==> config.mk <==
export PLATFORM = asap7
export DESIGN_NAME = regfile_write_arbiter
export DESIGN_NICKNAME = d
export VERILOG_FILES = /design/src/rtl/regfile_write_arbiter.sv
export SDC_FILE = /design/constraint.sdc
export NUM_CORES = 1
export LEC_CHECK = 0
export BUFFER_PORTS_ARGS = -buffer_cell BUFx2_ASAP7_75t_R
export CAP_MARGIN = 20
export CORE_ASPECT_RATIO = 0.75
export CORE_UTILIZATION = 50
export CORNER = WC
export CTS_CLUSTER_DIAMETER = 15
export CTS_CLUSTER_SIZE = 24
export DETAILED_ROUTE_END_ITERATION = 7
export MAX_ROUTING_LAYER = M5
export PLACE_DENSITY = 0.82
export SLEW_MARGIN = 20
export SYNTH_ARGS = -nofsm -noshare
export SYNTH_HDL_FRONTEND = slang
export SYNTH_SLANG_ARGS = --single-unit
==> constraint.sdc <==
# times in ps, capacitances in fF
create_clock -name clk -period 470 [get_ports clk]
set_clock_uncertainty 15 [all_clocks]
set_input_delay 23.5 -clock clk [delete_from_list [all_inputs] [get_ports clk]]
set_output_delay 23.5 -clock clk [all_outputs]
set_load 0.5 [all_outputs]
==> src/rtl/regfile_write_arbiter.sv <==
// Two-port write arbiter for the register file write port.
// Port 0 is core writeback, port 1 is the debug/test loader. Port 1 can
// hold the port for a locked burst. After MAX_LOCK cycles in the lock, a
// waiting port-0 request preempts that burst.
// Optional build macro: RFARB_STATS_EN adds saturating grant and
// preemption counters as extra outputs.
`timescale 1ns/1ps
module regfile_write_arbiter #(
  parameter int ADDR_W   = 5,
  parameter int DATA_W   = 32,
  parameter int MAX_LOCK = 8
) (
  input  logic              clk,
  input  logic              reset,
  input  logic              req0_valid,
  output logic              req0_ready,
  input  logic [ADDR_W-1:0] req0_addr,
  input  logic [DATA_W-1:0] req0_data,
  input  logic              req1_valid,
  output logic              req1_ready,
  input  logic [ADDR_W-1:0] req1_addr,
  input  logic [DATA_W-1:0] req1_data,
  input  logic              req1_lock,
  output logic              rf_we,
  output logic [ADDR_W-1:0] rf_waddr,
  output logic [DATA_W-1:0] rf_wdata,
  output logic              lock_active
`ifdef RFARB_STATS_EN
  ,
  output logic [15:0]       grant0_cnt,
  output logic [15:0]       grant1_cnt,
  output logic [15:0]       preempt_cnt
`endif
);

  localparam int CNT_W = $clog2(MAX_LOCK + 1);

  typedef enum logic {ST_RR = 1'b0, ST_LOCK1 = 1'b1} state_t;

  state_t             state_q, state_d;
  logic               last_grant_q, last_grant_d;
  logic [CNT_W-1:0]   lock_cnt_q, lock_cnt_d;
  logic               rf_we_q;
  logic [ADDR_W-1:0]  rf_waddr_q;
  logic [DATA_W-1:0]  rf_wdata_q;
  logic               preempt;
  logic               xfer0;
  logic               xfer1;
  logic               cnt_at_max;

  assign cnt_at_max = (lock_cnt_q == CNT_W'(MAX_LOCK));
  assign xfer0      = req0_valid & req0_ready;
  assign xfer1      = req1_valid & req1_ready;

  // Grant decision: pure function of state, last grant, lock count and valids.
  always_comb begin
    req0_ready = 1'b0;
    req1_ready = 1'b0;
    preempt    = 1'b0;
    case (state_q)
      ST_RR: begin
        if (req0_valid && req1_valid) begin
          // Tie goes to the port opposite the last one served.
          if (last_grant_q) req0_ready = 1'b1;
          else              req1_ready = 1'b1;
        end else if (req0_valid) begin
          req0_ready = 1'b1;
        end else if (req1_valid) begin
          req1_ready = 1'b1;
        end
      end
      ST_LOCK1: begin
        if (cnt_at_max && req0_valid) begin
          req0_ready = 1'b1;
          preempt    = 1'b1;
        end else begin
          req1_ready = req1_valid;
        end
      end
      default: ;
    endcase
  end

  // Next-state: lock entry/exit, lock age counter, round-robin pointer.
  always_comb begin
    state_d      = state_q;
    last_grant_d = last_grant_q;
    lock_cnt_d   = lock_cnt_q;
    if (xfer0) last_grant_d = 1'b0;
    if (xfer1) last_grant_d = 1'b1;
    case (state_q)
      ST_RR: begin
        if (xfer1 && req1_lock) begin
          state_d    = ST_LOCK1;
          lock_cnt_d = CNT_W'(1);
        end
      end
      ST_LOCK1: begin
        // The lock ages every cycle, idle or not, and saturates.
        lock_cnt_d = cnt_at_max ? lock_cnt_q : lock_cnt_q + CNT_W'(1);
        if (preempt) begin
          state_d      = ST_RR;
          lock_cnt_d   = '0;
          last_grant_d = 1'b0;
        end else if (xfer1 && !req1_lock) begin
          state_d      = ST_RR;
          lock_cnt_d   = '0;
          last_grant_d = 1'b1;
        end
      end
      default: state_d = ST_RR;
    endcase
  end

  // Arbitration state registers.
  always_ff @(posedge clk or negedge reset) begin
    if (!reset) begin
      state_q      <= ST_RR;
      last_grant_q <= 1'b1;
      lock_cnt_q   <= '0;
    end else begin
      state_q      <= state_d;
      last_grant_q <= last_grant_d;
      lock_cnt_q   <= lock_cnt_d;
    end
  end

  // Registered write port. Writes to x0 update address/data but do not enable.
  always_ff @(posedge clk or negedge reset) begin
    if (!reset) begin
      rf_we_q    <= 1'b0;
      rf_waddr_q <= '0;
      rf_wdata_q <= '0;
    end else begin
      rf_we_q <= 1'b0;
      if (xfer0) begin
        rf_we_q    <= (req0_addr != '0);
        rf_waddr_q <= req0_addr;
        rf_wdata_q <= req0_data;
      end else if (xfer1) begin
        rf_we_q    <= (req1_addr != '0);
        rf_waddr_q <= req1_addr;
        rf_wdata_q <= req1_data;
      end
    end
  end

  assign rf_we       = rf_we_q;
  assign rf_waddr    = rf_waddr_q;
  assign rf_wdata    = rf_wdata_q;
  assign lock_active = (state_q == ST_LOCK1);

`ifdef RFARB_STATS_EN
  logic [15:0] grant0_cnt_q, grant1_cnt_q, preempt_cnt_q;

  // Saturating event counters for transfers and preemptions.
  always_ff @(posedge clk or negedge reset) begin
    if (!reset) begin
      grant0_cnt_q  <= '0;
      grant1_cnt_q  <= '0;
      preempt_cnt_q <= '0;
    end else begin
      if (xfer0 && grant0_cnt_q != 16'hFFFF)    grant0_cnt_q  <= grant0_cnt_q + 16'd1;
      if (xfer1 && grant1_cnt_q != 16'hFFFF)    grant1_cnt_q  <= grant1_cnt_q + 16'd1;
      if (preempt && preempt_cnt_q != 16'hFFFF) preempt_cnt_q <= preempt_cnt_q + 16'd1;
    end
  end

  assign grant0_cnt  = grant0_cnt_q;
  assign grant1_cnt  = grant1_cnt_q;
  assign preempt_cnt = preempt_cnt_q;
`endif

endmodule
After elaboration in Yosys (flattened, before gate mapping)
Index checks and enable logic that the tools add are counted.
{"block": "op_classes", "bitwise": 3, "muxes": 32, "n_addsub": 1, "eq_ne": 3, "reduce_logical": 9}
{"op": "$mux W32", "n": 2}
{"op": "$mux W1", "n": 20}
{"op": "$mux W4", "n": 4}
{"op": "$mux W5", "n": 2}
{"op": "$reduce_bool A5 Y1", "n": 2}
{"op": "$pmux W4 S2", "n": 1}
{"op": "$pmux W1 S2", "n": 3}
{"op": "$add A4 B1 Y4 const B", "n": 1}
{"op": "$eq A4 B4 Y1 const B", "n": 1}
{"op": "$logic_and A1 B1 Y1", "n": 4}
{"op": "$ne A4 B3 Y1 const B", "n": 1}
{"op": "$and A1 B1 Y1", "n": 2}
{"op": "$ne A2 B2 Y1 const B", "n": 1}
{"op": "$reduce_and A2 Y1", "n": 1}
{"op": "$reduce_bool A2 Y1", "n": 1}
{"op": "$logic_not A1 Y1", "n": 1}
{"op": "$not A1 Y1", "n": 1}
{"block": "totals", "wordCells": 54, "register_bits": 44, "out_inout_bits": 41}

Logic depth before layout (Yosys ltp)
Gate-level depths: netlist of the first run.
{"block": "logic_depth", "word_depth": 10, "depth_mapped": 7, "depth_no_buf": 5}

Least setup slack after synthesis of the first run
No wires, ideal clock.
{"block": "synth_timing", "path_kind": "reg2reg", "from": "register lock_cnt_q[0]", "to": "register rf_we_q, in the netlist rf_we", "arrival_ps": 323.4, "setup_ps": 33.0, "path_buffers": 2, "path_stages_with_launch": 7, "slack_ps": 98.7, "path_cell_list": "DFFASRHQNx1 -> INVx1 -> OR5x1 -> AND3x1 -> BUFx6f -> AO32x1 -> BUFx3"}
{"block": "synth_between", "elab_chain_cells": 7, "word_cells_on_any_way": 10}
{"item": "from (decl)", "line_no": "42", "rtl": "logic [CNT_W-1:0] lock_cnt_q, lock_cnt_d;"}
{"item": "from (signal assigned)", "line_no": "124", "rtl": "lock_cnt_q <= lock_cnt_d;"}
{"item": "$eq A4 B4 Y1", "line_no": "51", "rtl": "assign cnt_at_max = (lock_cnt_q == CNT_W'(MAX_LOCK));"}
{"item": "$logic_and A1 B1 Y1", "line_no": "73", "rtl": "if (cnt_at_max && req0_valid) begin"}
{"item": "$mux W1", "line_no": "73"}
{"item": "$pmux W1 S2", "line_no": "60", "rtl": "case (state_q)"}
{"item": "via req1_ready", "line_no": "20", "rtl": "output logic req1_ready,"}
{"item": "$and A1 B1 Y1", "line_no": "53", "rtl": "assign xfer1 = req1_valid & req1_ready;"}
{"item": "$mux W1", "line_no": "140", "rtl": "end else if (xfer1) begin"}
{"item": "$mux W1", "line_no": "136", "rtl": "if (xfer0) begin"}
{"item": "to (signal assigned)", "line_no": "137", "rtl": "rf_we_q <= (req0_addr != '0);"}
{"item": "to (signal assigned)", "line_no": "141", "rtl": "rf_we_q <= (req1_addr != '0);"}
{"item": "to (decl)", "line_no": "43", "rtl": "logic rf_we_q;"}
The timed path passes the listed nets, and every way through them passes these cells.
A chain may end at the register's enable or synchronous reset.

Worst setup path in the final report of the first run
{"block": "layout_timing", "from": "register lock_cnt_q[3]", "to": "register rf_wdata_q[22], in the netlist rf_wdata[22]"}
{"block": "layout_between", "elab_chain_cells": 6, "word_cells_on_any_way": 10}
{"item": "$eq A4 B4 Y1 (*)", "line_no": "51"}
{"item": "$logic_and A1 B1 Y1 (*)", "line_no": "73"}
{"item": "$mux W1", "line_no": "73"}
{"item": "$pmux W1 S2", "line_no": "60"}
{"item": "$and A1 B1 Y1 (on tied branches)", "line_no": "52, 53"}
{"item": "$mux W32 or $reduce_bool A2 Y1 (tied branches)"}
{"item": "to (signal assigned)", "line_no": "139", "rtl": "rf_wdata_q <= req0_data;"}
{"item": "to (signal assigned)", "line_no": "143", "rtl": "rf_wdata_q <= req1_data;"}
{"item": "to (decl)", "line_no": "45", "rtl": "logic [DATA_W-1:0] rf_wdata_q;"}
Every way passes the cells marked *; elsewhere a longest branch is shown, timed or not.

==> summary.md, run 1 <==
| Metric | Value |
|---|---|
| Status | `complete, no violations` |
| Via-to-Cell Ratio | `6.26` |
| Actual slew at the worst max-slew pin | `roughly 190 ps` |
| R2R cell count | `6` |
| Drt drc | `0` |
| Initial core utilization | `51.2%` |
| Num rows | `27` |
| Vias post-DR | `3699` |
| H-tree levels | `2` |
| R2R setup slack | `17 ps` |
| RSZ-0062 raised after global routing | `no` |
| Final setup fails | `0` |
| Share of post-route cells with drive strength above 1 | `57.5%` |
| Core ar. | `approximately 70 µm²` |
| Nets | `618` |
| Die width | `11.9 µm` |
| Post-DP Area | `between 40 and 50 µm²` |
| Synthesized area | `approximately 37 µm²` |
| Peak Freq | `approximately 2.2 GHz` |
| WP data arrival | `between 400 and 500 ps` |
| HPWL Detailed | `roughly 670 µm` |
| Yosys warning count | `1` |
| Seq/Total Area, Yosys | `between 40% and 50%` |
| Pins Over Slew Limit | `0` |
| Leakage | `between 500 and 600 nW` |
| Max Cap Viol | `0` |
| Worst Setup End Kind | `register` |
| Worst setup SP type | `register` |
| I/O pin count | `120` |
| Num Clock Sinks | `44` |
| Netlist cell types | `30` |
| Largest net degree at the start of global routing | `45` |
| DRT Pass-1 Iters | `4` |
| Detail Route Antenna Nets | `0` |
| TNS Setup | `0 ps` |
| Area contributors post-synth | `DFFASRHQNx1, AO221x1, OA21x2, NOR2x1, INVx1` |
| Gate Count Post-Synth | `around 260` |
| Die outline height | `roughly 9.4 µm` |
| Hold_ws | `3.26 ps` |
| Synth Flop Type | `DFFASRHQNx1` |
| Fillers | `approximately 350` |
| Wire length per cell | `1.73 µm` |
| Clock Latency Late Sink | `between 70 and 80 ps` |
| Slowest-stage cell, CP | `DFFASRHQNx1` |
| Number of buffers created by CTS | `5` |
| GRT overflow | `0` |
| Share of the synthesized area in the top cell type | `between 40% and 50%` |
| RD Place Congestion | `~0.59` |
| Worst setup path end | `rf_wdata[22]$_DFFE_PN0P_` |
| Post-route cell area | `between 50 and 60 µm²` |
| FF-to-FF End | `rf_wdata[22]$_DFFE_PN0P_` |
| Crit Path Max Fanout | `23` |
| Finished Core Util | `between 70% and 80%` |
| Kind of critical path | `register to register` |
| Final worst-path cycle share | `a little over nine tenths` |
| CP cell instances | `INVx1 > AO31x2 > BUFx3 > AO221x1 > OA21x2 > BUFx2` |
| Port bufs | `roughly 120` |
| Area Growth Syn to Fin | `56.1%` |
| First-pass GRT wire length | `~1600 µm` |
| Reg2reg start | `lock_cnt_q[3]$_DFFE_PN0P_` |
| Syn_area_per_cell | `approximately 0.14 µm²` |
| Tot GR Track Use | `around 14%` |
| Clk buf depth | `2` |
| Worst setup path start | `lock_cnt_q[3]$_DFFE_PN0P_` |
| Pwr/cell area | `between 7000 and 8000 nW/µm²` |
| Reg clk slew, reported paths | `between 50 and 60 ps` |
| Final hold viol count | `0` |
| Die area | `about 110 µm²` |
| Diodes inserted | `0` |
| Yosys reg bits | `44` |
| Pwr Total | `between 0.0004 and 0.0005 W` |
| Highest cell delay on the worst timing path | `104 ps` |
| Worst slew margin | `between 40% and 50%` |
| Min-Delay Path Class | `primary input to register` |
| Leading area contributor after synthesis | `DFFASRHQNx1` |
| Routed WL | `about 1000 µm` |
| Max VDD drop | `2.85 mV` |
| Clock period minus worst slack | `around 450 ps` |
| Clock root cell | `BUFx2` |
| Async SR Flop Fraction | `100%` |
| CP required | `approximately 510 ps` |
| CTS tree | `built` |
| Drt initial violations | `approximately 120` |
| Vias in the first global route | `3519` |
-- state kept, by name, indices dropped and copies added (netlist names) --
| signal | cells |
|---|---|
| last_grant_q | 1 |
| lock_active | 1 |
| lock_cnt_q | 4 |
| rf_waddr | 5 |
| rf_wdata | 32 |
| rf_we | 1 |
-- timing repair --
| action | CTS | global route |
|---|---|---|
| hold buffers | 102 | 22 |
| setup buffers | 0 | 2 |
| endpoints found under the setup margin | 0 | 3 |
| resized for setup | 0 | 1 |
| endpoints found under the hold margin | 67 | 10 |
-- logic make-up after synthesis --
| logic type | count (synthesis) | share of synthesized area, % |
|---|---|---|
| AND/OR/NAND/NOR | 56 | 14.3 |
| other | 1 | 0.119 |
| buffers and inverters | 71 | 11.2 |
| AO/OA/AOI/OAI | 84 | 28.5 |
| flip-flops | 44 | 45.5 |
| XOR/XNOR | 1 | 0.437 |
-- layout make-up --
| cell class | instances | area (µm²) | share of cell area [%] |
|---|---|---|---|
| clock buffer | 5 | 0.365 | 0.636 |
| inverter | 49 | 2.20 | 3.84 |
| tie | 44 | 1.92 | 3.36 |
| sequential | 44 | 16.7 | 29.1 |
| tap | 54 | 1.57 | 2.75 |
| multi-input combinational | 141 | 15.9 | 27.7 |
| timing repair buffer | 254 | 18.7 | 32.6 |
-- synth_stat cells, types with 2 or more instances --
library cell / n
BUFx6f: 3
OA21x2: 35
DFFASRHQNx1: 44
OR5x1: 3
NAND2x1: 4
AO222x2: 4
OR2x2: 3
BUFx3: 6
AO32x1: 2
BUFx2: 13
NOR2x1: 32
AO21x1: 5
INVx1: 47
OAI21x1: 2
AND3x1: 5
AO221x1: 32
OR3x1: 4
-- per-layer routing --
layer | share of wire (%) | up-vias | track usage (%) | wire [µm]
M7 | 0 | - | - | 0
M6 | 0 | 0 | - | 0
M5 | 6.4 | 0 | 4.05 | 66
M4 | 16 | 71 | 4.28 | 163
M3 | 48 | 366 | 22.7 | 495
M2 | 29 | 1859 | 23.0 | 300
M1 | - | 1403 | - | -
-- cell usage in the layout, fill, tap and decap left out --
cell type	count
OAI21x1	2
OA211x2	1
AO32x1	2
BUFx3	5
OR5x1	3
NOR2x1	32
TIEHIx1	44
AND3x1	5
XNOR2x2	1
NOR2x2	1
AOI21x1	1
NAND2x2	1
BUFx6f	1
INVx4	1
OA21x2	35
AND2x4	1
OR3x1	4
NAND2x1	4
INVx1	47
AO31x2	1
AO221x1	32
AO222x2	4
OAI22x1	1
DFFASRHQNx1	44
OR4x1	1
AO21x1	5
INVx2	1
OR2x2	3
NAND3x1	1
BUFx2	253
-- power breakdown --
part           leakage, nW   total, W  switching, W  internal (W)
Combinational          417   0.000249      0.000103      0.000146
Clock                 4.71  0.0000329     0.0000243    0.00000861
Sequential             108   0.000164     0.0000267      0.000137
Total                  530   0.000446      0.000154      0.000292
-- critical path: cells and delay by family, from the launching register on --
family                 cells  cell delay (ps)
AOI/OAI and AO/OA          3              163
buffers and inverters      3              139
DFF                        1              104
-- metrics by stage --
stage | worst slack (ps) | instances
floorplan | 98.7 | 300
global placement | 61.4 | 460
detailed placement | 51.4 | 460
CTS | 15.8 | 567
global route | 2.14 | 591
finish | 16.7 | 591
-- worst min path at each step --
stage	start	end	cells after the start
finish	req0_valid	lock_cnt_q[1]$_DFFE_PN0P_	4
global placement	reset	lock_cnt_q[3]$_DFFE_PN0P_	1
global route	req0_valid	lock_cnt_q[1]$_DFFE_PN0P_	4
floorplan	reset	last_grant_q$_DFF_PN1_	0
CTS	req0_data[30]	rf_wdata[30]$_DFFE_PN0P_	3
detailed placement	reset	lock_cnt_q[3]$_DFFE_PN0P_	1
Power figures use the tool's default switching activity.
==> run 2: changes to the inputs <==
Settings changed: ABC_AREA set to 1, CORE_UTILIZATION 50 to 51, PLACE_DENSITY 0.82 to unset, PLACE_DENSITY_LB_ADDON set to 0.1.
==> run 2 against run 1 <==
  * Worst hold slack better by 0.87 ps
  * Via count is 11% higher
  * Clock-buffer cell count is 2 higher
  * Largest power group unchanged
  * Final cell count is 19% higher
  * Critical endpoint is now rf_wdata[28]$_DFFE_PN0P_
  * Die area is 7.1% higher
  * Largest cell class unchanged
  * Sequential power is 16% lower
  * Cell area is 14% higher
  * Critical path type unchanged
  * Routed wire length is 11% higher
  * Utilization is 4.2 points higher
  * Synthesized cell count is 25% higher
  * Non-clock buffer count is 38 higher
  * Highest routed layer unchanged
==> summary.md, run 2 <==
| Metric | Value |
|---|---|
| Status | `complete, no violations` |
| Syn_area_per_cell | `0.127 µm² (-11%)` |
| Clock Latency Late Sink | `81 ps (+2 ps)` |
| Area Growth Syn to Fin | `60.3%` |
| Vias post-DR | `4091 (+11%)` |
| Highest-count cells in the layout ignoring fill and taps | `BUFx2, NAND2x1, INVx1` |
| H-tree levels | `2 (unchanged)` |
| Core ar. | `77.6 µm² (+8.3%)` |
| Count leader, synth | `NAND2x1` |
| Leakage | `625 nW (+18%)` |
| RD Place Congestion | `0.606 (+2.0%)` |
| Initial core utilization | `52.5% (+1.3 points)` |
| Die outline height | `9.74 µm (+3.4%)` |
| Finished Core Util | `84.1% (+4.2 points)` |
| Port bufs | `119 (unchanged)` |
| Leading area contributor after synthesis | `DFFASRHQNx1` |
| Worst Setup End Kind | `register` |
| Worst hold start | `req1_lock` |
| Post-DP Area | `52.6 µm² (+10%)` |
| Final Worst Setup Slack | `7.55 ps (-9.18 ps)` |
| Area contributors post-synth | `DFFASRHQNx1, NAND2x1, OA21x2, INVx1, OAI21x1` |
| Reg clk slew, reported paths | `60 ps (+7 ps)` |
| Kind of critical path | `register to register` |
| Max Cap Viol | `0 (unchanged)` |
| Share of post-route cells with drive strength above 1 | `52.7% (-4.8 points)` |
| Drt drc | `0 (unchanged)` |
| Via-to-Cell Ratio | `5.80 (-7.3%)` |
| Drt initial violations | `32 (-74%)` |
| Min-Delay Path Class | `primary input to register` |
| CTS tree | `built` |
| R2R cell count | `11 (+5)` |
| Post-route cell area | `65.3 µm² (+14%)` |
| R2R setup slack | `8 ps (-9 ps)` |
| Nets | `727 (+18%)` |
| Hold_ws | `4.13 ps (+0.870 ps)` |
| DP Worst Slack | `31.4 ps (-20.1 ps)` |
| Num Clock Sinks | `44 (unchanged)` |
| DRT Pass-1 Iters | `3 (-1)` |
| Yosys reg bits | `44 (unchanged)` |
| Pwr/cell area | `6340 nW/µm² (-19%)` |
| RSZ-0062 raised after global routing | `yes` |
| WP data arrival | `504 ps (+13 ps)` |
| Reg2reg start | `lock_cnt_q[3]$_DFFE_PN0P_` |
| I/O pin count | `120 (unchanged)` |
| Routed WL | `1140 µm (+11%)` |
| Clock period minus worst slack | `462 ps (+9.18 ps)` |
| Worst slew margin | `33.5% (-6.6 points)` |
| Synth Flop Type | `DFFASRHQNx1` |
| Detail Route Antenna Nets | `0 (unchanged)` |
| Num rows | `28 (+3.7%)` |
| Seq/Total Area, Yosys | `41.0% (-4.5 points)` |
| Number of buffers created by CTS | `5 (unchanged)` |
| Clock root cell | `BUFx2` |
| Final setup fails | `0 (unchanged)` |
| Peak Freq | `2.16 GHz (-2.0%)` |
| Clk buf depth | `2 (unchanged)` |
| Synthesized area | `40.7 µm² (+11%)` |
| Async SR Flop Fraction | `100% (unchanged)` |
| Wire length per cell | `1.61 µm (-7.0%)` |
| TNS Setup | `0 ps (unchanged)` |
| Final hold viol count | `0 (unchanged)` |
| Diodes inserted | `0 (unchanged)` |
| Die width | `12.3 µm (+3.6%)` |
| Netlist cell types | `23 (-23%)` |
| Yosys warning count | `1 (unchanged)` |
| Vias in the first global route | `3705 (+5.3%)` |
| FF-to-FF End | `rf_wdata[28]$_DFFE_PN0P_` |
| GRT overflow | `0 (unchanged)` |
| Actual slew at the worst max-slew pin | `213 ps (+21.0 ps)` |
| Commonest non-fill, non-tap cell in the layout | `BUFx2` |
| Gate Count Post-Synth | `321 (+25%)` |
| HPWL Detailed | `678 µm (+1.2%)` |
| Max FFs per register | `32 (unchanged)` |
| CP required | `512 ps (+4 ps)` |
| Synth top cells by count | `NAND2x1, INVx1, DFFASRHQNx1` |
| Hold Path End | `lock_cnt_q[2]$_DFFE_PN0P_` |
| Pins Over Slew Limit | `0 (unchanged)` |
| Die area | `120 µm² (+7.1%)` |
| Tot GR Track Use | `13.3% (-1.1 points)` |
| Share of the synthesized area in the top cell type | `41.0% (-4.5 points)` |
| Largest net degree at the start of global routing | `55 (+22%)` |
| First-pass GRT wire length | `1630 µm (+2.3%)` |
| Max VDD drop | `3.19 mV (+12%)` |
| Worst setup SP type | `register` |
| Hold Path Stages | `5 (+1)` |
| Final worst-path cycle share | `98.4% (+2.0 points)` |
| Crit Path Max Fanout | `17 (-26%)` |
[run 2: stage by stage]
stage / cells / total power [W]
2_1_floorplan: 364 / 0.000275
3_3_place_gp: 536 / 0.000329
3_5_place_dp: 536 / 0.000331
4_1_cts: 655 / 0.000404
5_1_grt: 705 / 0.000429
6_report: 705 / 0.000414
[run 2: timing repair]
action	in CTS	in global routing
endpoints found under the hold margin	68	29
hold buffers	110	50
setup endpoints to repair	1	12
setup buffers	1	0
resized for setup	2	3
pin swaps	0	1
cloned	0	0
[run 2: worst max-delay path, stage by stage (launching register included)]
cell and delay, ps:
DFFASRHQNx1 111, INVx2 25, NAND2x1 24, NOR2x2 30, NAND2x2 25, NAND2x2 31
BUFx6f 47, NAND2x1 19, OA21x2 29, BUFx2 31, NAND2x1 17, BUFx2 28
[run 2: routing by layer]
metal | GRT usage (%) | vias to the layer above | routed length, µm
M6 | - | 0 | 0
M1 | - | 1581 | -
M2 | 21.9 | 2098 | 349
M7 | - | - | 0
M4 | 3.46 | 77 | 153
M5 | 3.28 | 0 | 56
M3 | 21.2 | 335 | 577
[run 2: cell type report]
cell class                 instances  area, µm²
timing repair buffer             292       21.6
multi-input combinational        214       20.5
sequential                        44       16.7
fill                             345       12.3
inverter                          47       2.07
tie                               44       1.92
tap                               56       1.63
clock buffer                       7      0.714
clock inverter                     1     0.0729
[run 2: how the worst max path moves through the flow]
| stage | startpoint | to | slack [ps] | cells past startpoint |
|---|---|---|---|---|
| after floorplan | lock_cnt_q[0]$_DFFE_PN0P_ | rf_wdata[10]$_DFFE_PN0P_ | 52 | 8 |
| after global placement | lock_active$_DFF_PN0_ | rf_wdata[15]$_DFFE_PN0P_ | 40 | 7 |
| after CTS | lock_cnt_q[2]$_DFFE_PN0P_ | req0_ready | 5 | 6 |
| after global routing | lock_cnt_q[3]$_DFFE_PN0P_ | rf_wdata[28]$_DFFE_PN0P_ | -4 | 11 |
| after detailed placement | lock_active$_DFF_PN0_ | rf_wdata[14]$_DFFE_PN0P_ | 31 | 7 |
| final | lock_cnt_q[3]$_DFFE_PN0P_ | rf_wdata[28]$_DFFE_PN0P_ | 8 | 11 |
[run 2: logic make-up (layout without fill, tap and decap cells)]
logic type	Yosys count	after routing	synth area share [%]
AO/OA/AOI/OAI	58	58	15.6
XOR/XNOR	2	2	0.788
buffers and inverters	62	347	8.52
flip-flops	44	44	41.0
other	1	44	0.107
AND/OR/NAND/NOR	154	154	34.0
[run 2: power breakdown]
group / leakage, nW / switching (W) / internal (W)
clock: 12.4 / 0.0000278 / 0.0000205
combinational: 509 / 0.000117 / 0.000110
sequential: 104 / 0.0000138 / 0.000124
total: 625 / 0.000158 / 0.000255
==> run 3: changes to the inputs <==
Settings changed: CORE_UTILIZATION 51 to 26, PLACE_DENSITY set to 0.59, PLACE_DENSITY_LB_ADDON 0.1 to unset.
==> run 3 against run 2 <==
  * The run now ends with hold timing unresolved
  * Setup slack gained 6.7 ps
  * Non-clock buffer count shrank 31
  * Sequential cell count is the same
  * Final cell count shrank 1.3%
  * First-iteration DRC count grew 50%
  * Critical path type unchanged
  * Largest cell class is now multi-input combinational cells
==> summary.md, run 3 (same netlist as run 2, synthesis figures left out) <==
| Metric | Value |
|---|---|
| Status | `finished, violations left` |
| Failing checks | `hold timing` |
| Post-route cell area | `63.9 µm² (-2.1%)` |
| Number of buffers created by CTS | `5 (unchanged)` |
| Detail Route Antenna Nets | `0 (unchanged)` |
| Via-to-Cell Ratio | `5.35 (-7.8%)` |
| Kind of critical path | `register to register` |
| Commonest non-fill, non-tap cell in the layout | `BUFx2` |
| Slowest-stage cell, CP | `DFFASRHQNx1` |
| Tot GR Track Use | `7.80% (-5.5 points)` |
| CTS tree | `built` |
| Hold_ws | `-0.592 ps (-4.72 ps)` |
| Most frequent cell on the critical path | `NAND2x2` |
| WP data arrival | `495 ps (-10 ps)` |
| GR Util M3 | `11.2% (-10 points)` |
| Initial core utilization | `26.8% (-26 points)` |
| CP cell instances | `INVx2 > NAND2x2 > NOR2x2 > NAND2x2 > NAND2x2 > BUFx12f > NAND2x1 > OA21x2 > BUFx2 > NAND2x1 > BUFx2` |
| TNS Setup | `0 ps (unchanged)` |
| Nets | `696 (-4.3%)` |
| Highest-count cells in the layout ignoring fill and taps | `BUFx2, NAND2x1, INVx1` |
| Largest net degree at the start of global routing | `41 (-25%)` |
| Worst setup SP type | `register` |
| HPWL Detailed | `743 µm (+9.6%)` |
| Worst slew margin | `42.4% (+8.8 points)` |
| Diodes inserted | `0 (unchanged)` |
| Vias post-DR | `3723 (-9.0%)` |
| Pins Over Slew Limit | `0 (unchanged)` |
| Actual slew at the worst max-slew pin | `184 ps (-28.3 ps)` |
| Num Clock Sinks | `44 (unchanged)` |
| Core ar. | `152 µm² (+96%)` |
| Final worst-path cycle share | `97.0% (-1.4 points)` |
| Clk buf depth | `2 (unchanged)` |
| Worst path bufs/invs | `4 (unchanged)` |
| Crit Path Max Fanout | `31 (+14)` |
| Max FFs per register | `32 (unchanged)` |
| Drt initial violations | `48 (+50%)` |
| RSZ-0062 raised after global routing | `yes` |
| Cell count after placement | `557 (+3.9%)` |
| Routed WL | `1040 µm (-8.5%)` |
| Clock Latency Late Sink | `82 ps (about the same)` |
| Port bufs | `119 (unchanged)` |
| Leakage | `604 nW (-3.4%)` |
| Area Growth Syn to Fin | `56.9%` |
| Drt drc | `0 (unchanged)` |
| Finished Core Util | `42.1% (-42 points)` |
| Die outline height | `12.8 µm (+32%)` |
| CP required | `509 ps (-3 ps)` |
| GRT overflow | `0 (unchanged)` |
| Num rows | `39 (+39%)` |
| Worst Setup End Kind | `register` |
| Clock root cell | `BUFx4` |
| Clock period minus worst slack | `456 ps (-6.73 ps)` |
| Final hold viol count | `1 (+1)` |
| Vias in the first global route | `3688 (-0.46%)` |
| Wire length per cell | `1.49 µm (-7.3%)` |
| CP delay by family, top | `simple AND/OR/NAND/NOR gates` |
| Reg clk slew, reported paths | `38 ps (-22 ps)` |
| Max VDD drop | `2.08 mV (-35%)` |
| Final setup fails | `0 (unchanged)` |
| H-tree levels | `2 (unchanged)` |
| Die area | `211 µm² (+76%)` |
| Min-Delay Path Class | `primary input to register` |
| Max Cap Viol | `0 (unchanged)` |
| M4 Usage GRT | `3.14% (-0.32 points)` |
| Grt M2 use | `13.7% (-8.2 points)` |
| Highest cell delay on the worst timing path | `104 ps (-7 ps)` |
| Pwr/cell area | `6610 nW/µm² (+4.3%)` |
| Final non-filler cell total | `696 (-1.3%)` |
| DRT Pass-1 Iters | `3 (unchanged)` |
| Die width | `16.5 µm (+34%)` |
| Post-DP Area | `53.2 µm² (+1.1%)` |
| Share of post-route cells with drive strength above 1 | `50.6% (-2.0 points)` |
| Peak Freq | `2.19 GHz (+1.5%)` |
| First-pass GRT wire length | `1660 µm (+1.8%)` |
| Grt peak-use layer | `M2` |
| RD Place Congestion | `0.565 (-6.7%)` |
| I/O pin count | `120 (unchanged)` |
==> run 3: cell count changes in the layout (fill, tap and decap cells not counted) <==
cell	delta
NAND2x1	-1
BUFx4f	+1
BUFx12f	+1
INVx3	-1
BUFx6f	-1
BUFx2	-34
INVx1	-1
BUFx3	-1
BUFx4	+5
BUFx8	-1
NAND2x2	+1
INVx2	+1
==> run 3: layout make-up <==
type | count | area [µm²]
clock buffers | 8 | 0.831
flip-flops and latches | 44 | 16.7
tie cells | 44 | 1.92
well taps | 78 | 2.27
inverters | 47 | 2.08
multi-input cells | 214 | 20.6
fillers | 809 | 87.9
repair buffers | 261 | 19.5
==> run 3: stage by stage <==
step                      power, W  hold slack (ps)  setup WS (ps)
final                     0.000422           -0.592           14.3
after detailed placement  0.000332             45.7           31.1
after floorplan           0.000275            -34.3           52.3
after global routing      0.000444            0.132          -2.33
after global placement    0.000331             45.4           36.8
after CTS                 0.000421            -26.1           3.21
==> run 3: report_power, final <==
group / switching [W] / total (W) / internal [W]
Clock: 0.0000268 / 0.0000507 / 0.0000239
Combinational: 0.000115 / 0.000234 / 0.000118
Sequential: 0.0000134 / 0.000138 / 0.000124
Total: 0.000156 / 0.000422 / 0.000266
==> run 3: path summary, 6_finish.rpt <==
path                                        endpoint  cells after the start                      start  slack, ps
setup / recovery            rf_wdata[30]$_DFFE_PN0P_                     11  lock_cnt_q[3]$_DFFE_PN0P_         14
setup reg to reg            rf_wdata[30]$_DFFE_PN0P_                     11  lock_cnt_q[3]$_DFFE_PN0P_         14
min in group asynchronous     last_grant_q$_DFF_PN1_                      5                      reset         10
hold / removal             lock_cnt_q[1]$_DFFE_PN0P_                      5                 req0_valid       -0.6
max in group asynchronous    rf_wdata[2]$_DFFE_PN0P_                      5                      reset        330
hold reg to reg               last_grant_q$_DFF_PN1_                      1     last_grant_q$_DFF_PN1_         77
==> run 3: per-layer routing <==
metal / up-vias / share of wire (%) / wire length, µm
M7: - / 0 / 0
M6: 0 / 0 / 0
M5: 0 / 3.8 / 40
M4: 55 / 11 / 119
M3: 209 / 45 / 467
M2: 1940 / 40 / 413
M1: 1519 / - / -
==> run 3: tightest hold or removal path: cells and delay by family <==
kind | cells | cell delay (ps)
AOI/OAI and AO/OA | 1 | 26
buffers and inverters | 2 | 39
and+or+nand+nor | 2 | 35
==> run 3: what timing repair did <==
action | in CTS | in global routing
hold buffers | 114 | 15
setup buffers | 2 | 0
hold endpoints to repair | 69 | 16
setup endpoints to repair | 1 | 25
pin swaps | 0 | 1
cloned | 0 | 0
resized for setup | 1 | 8
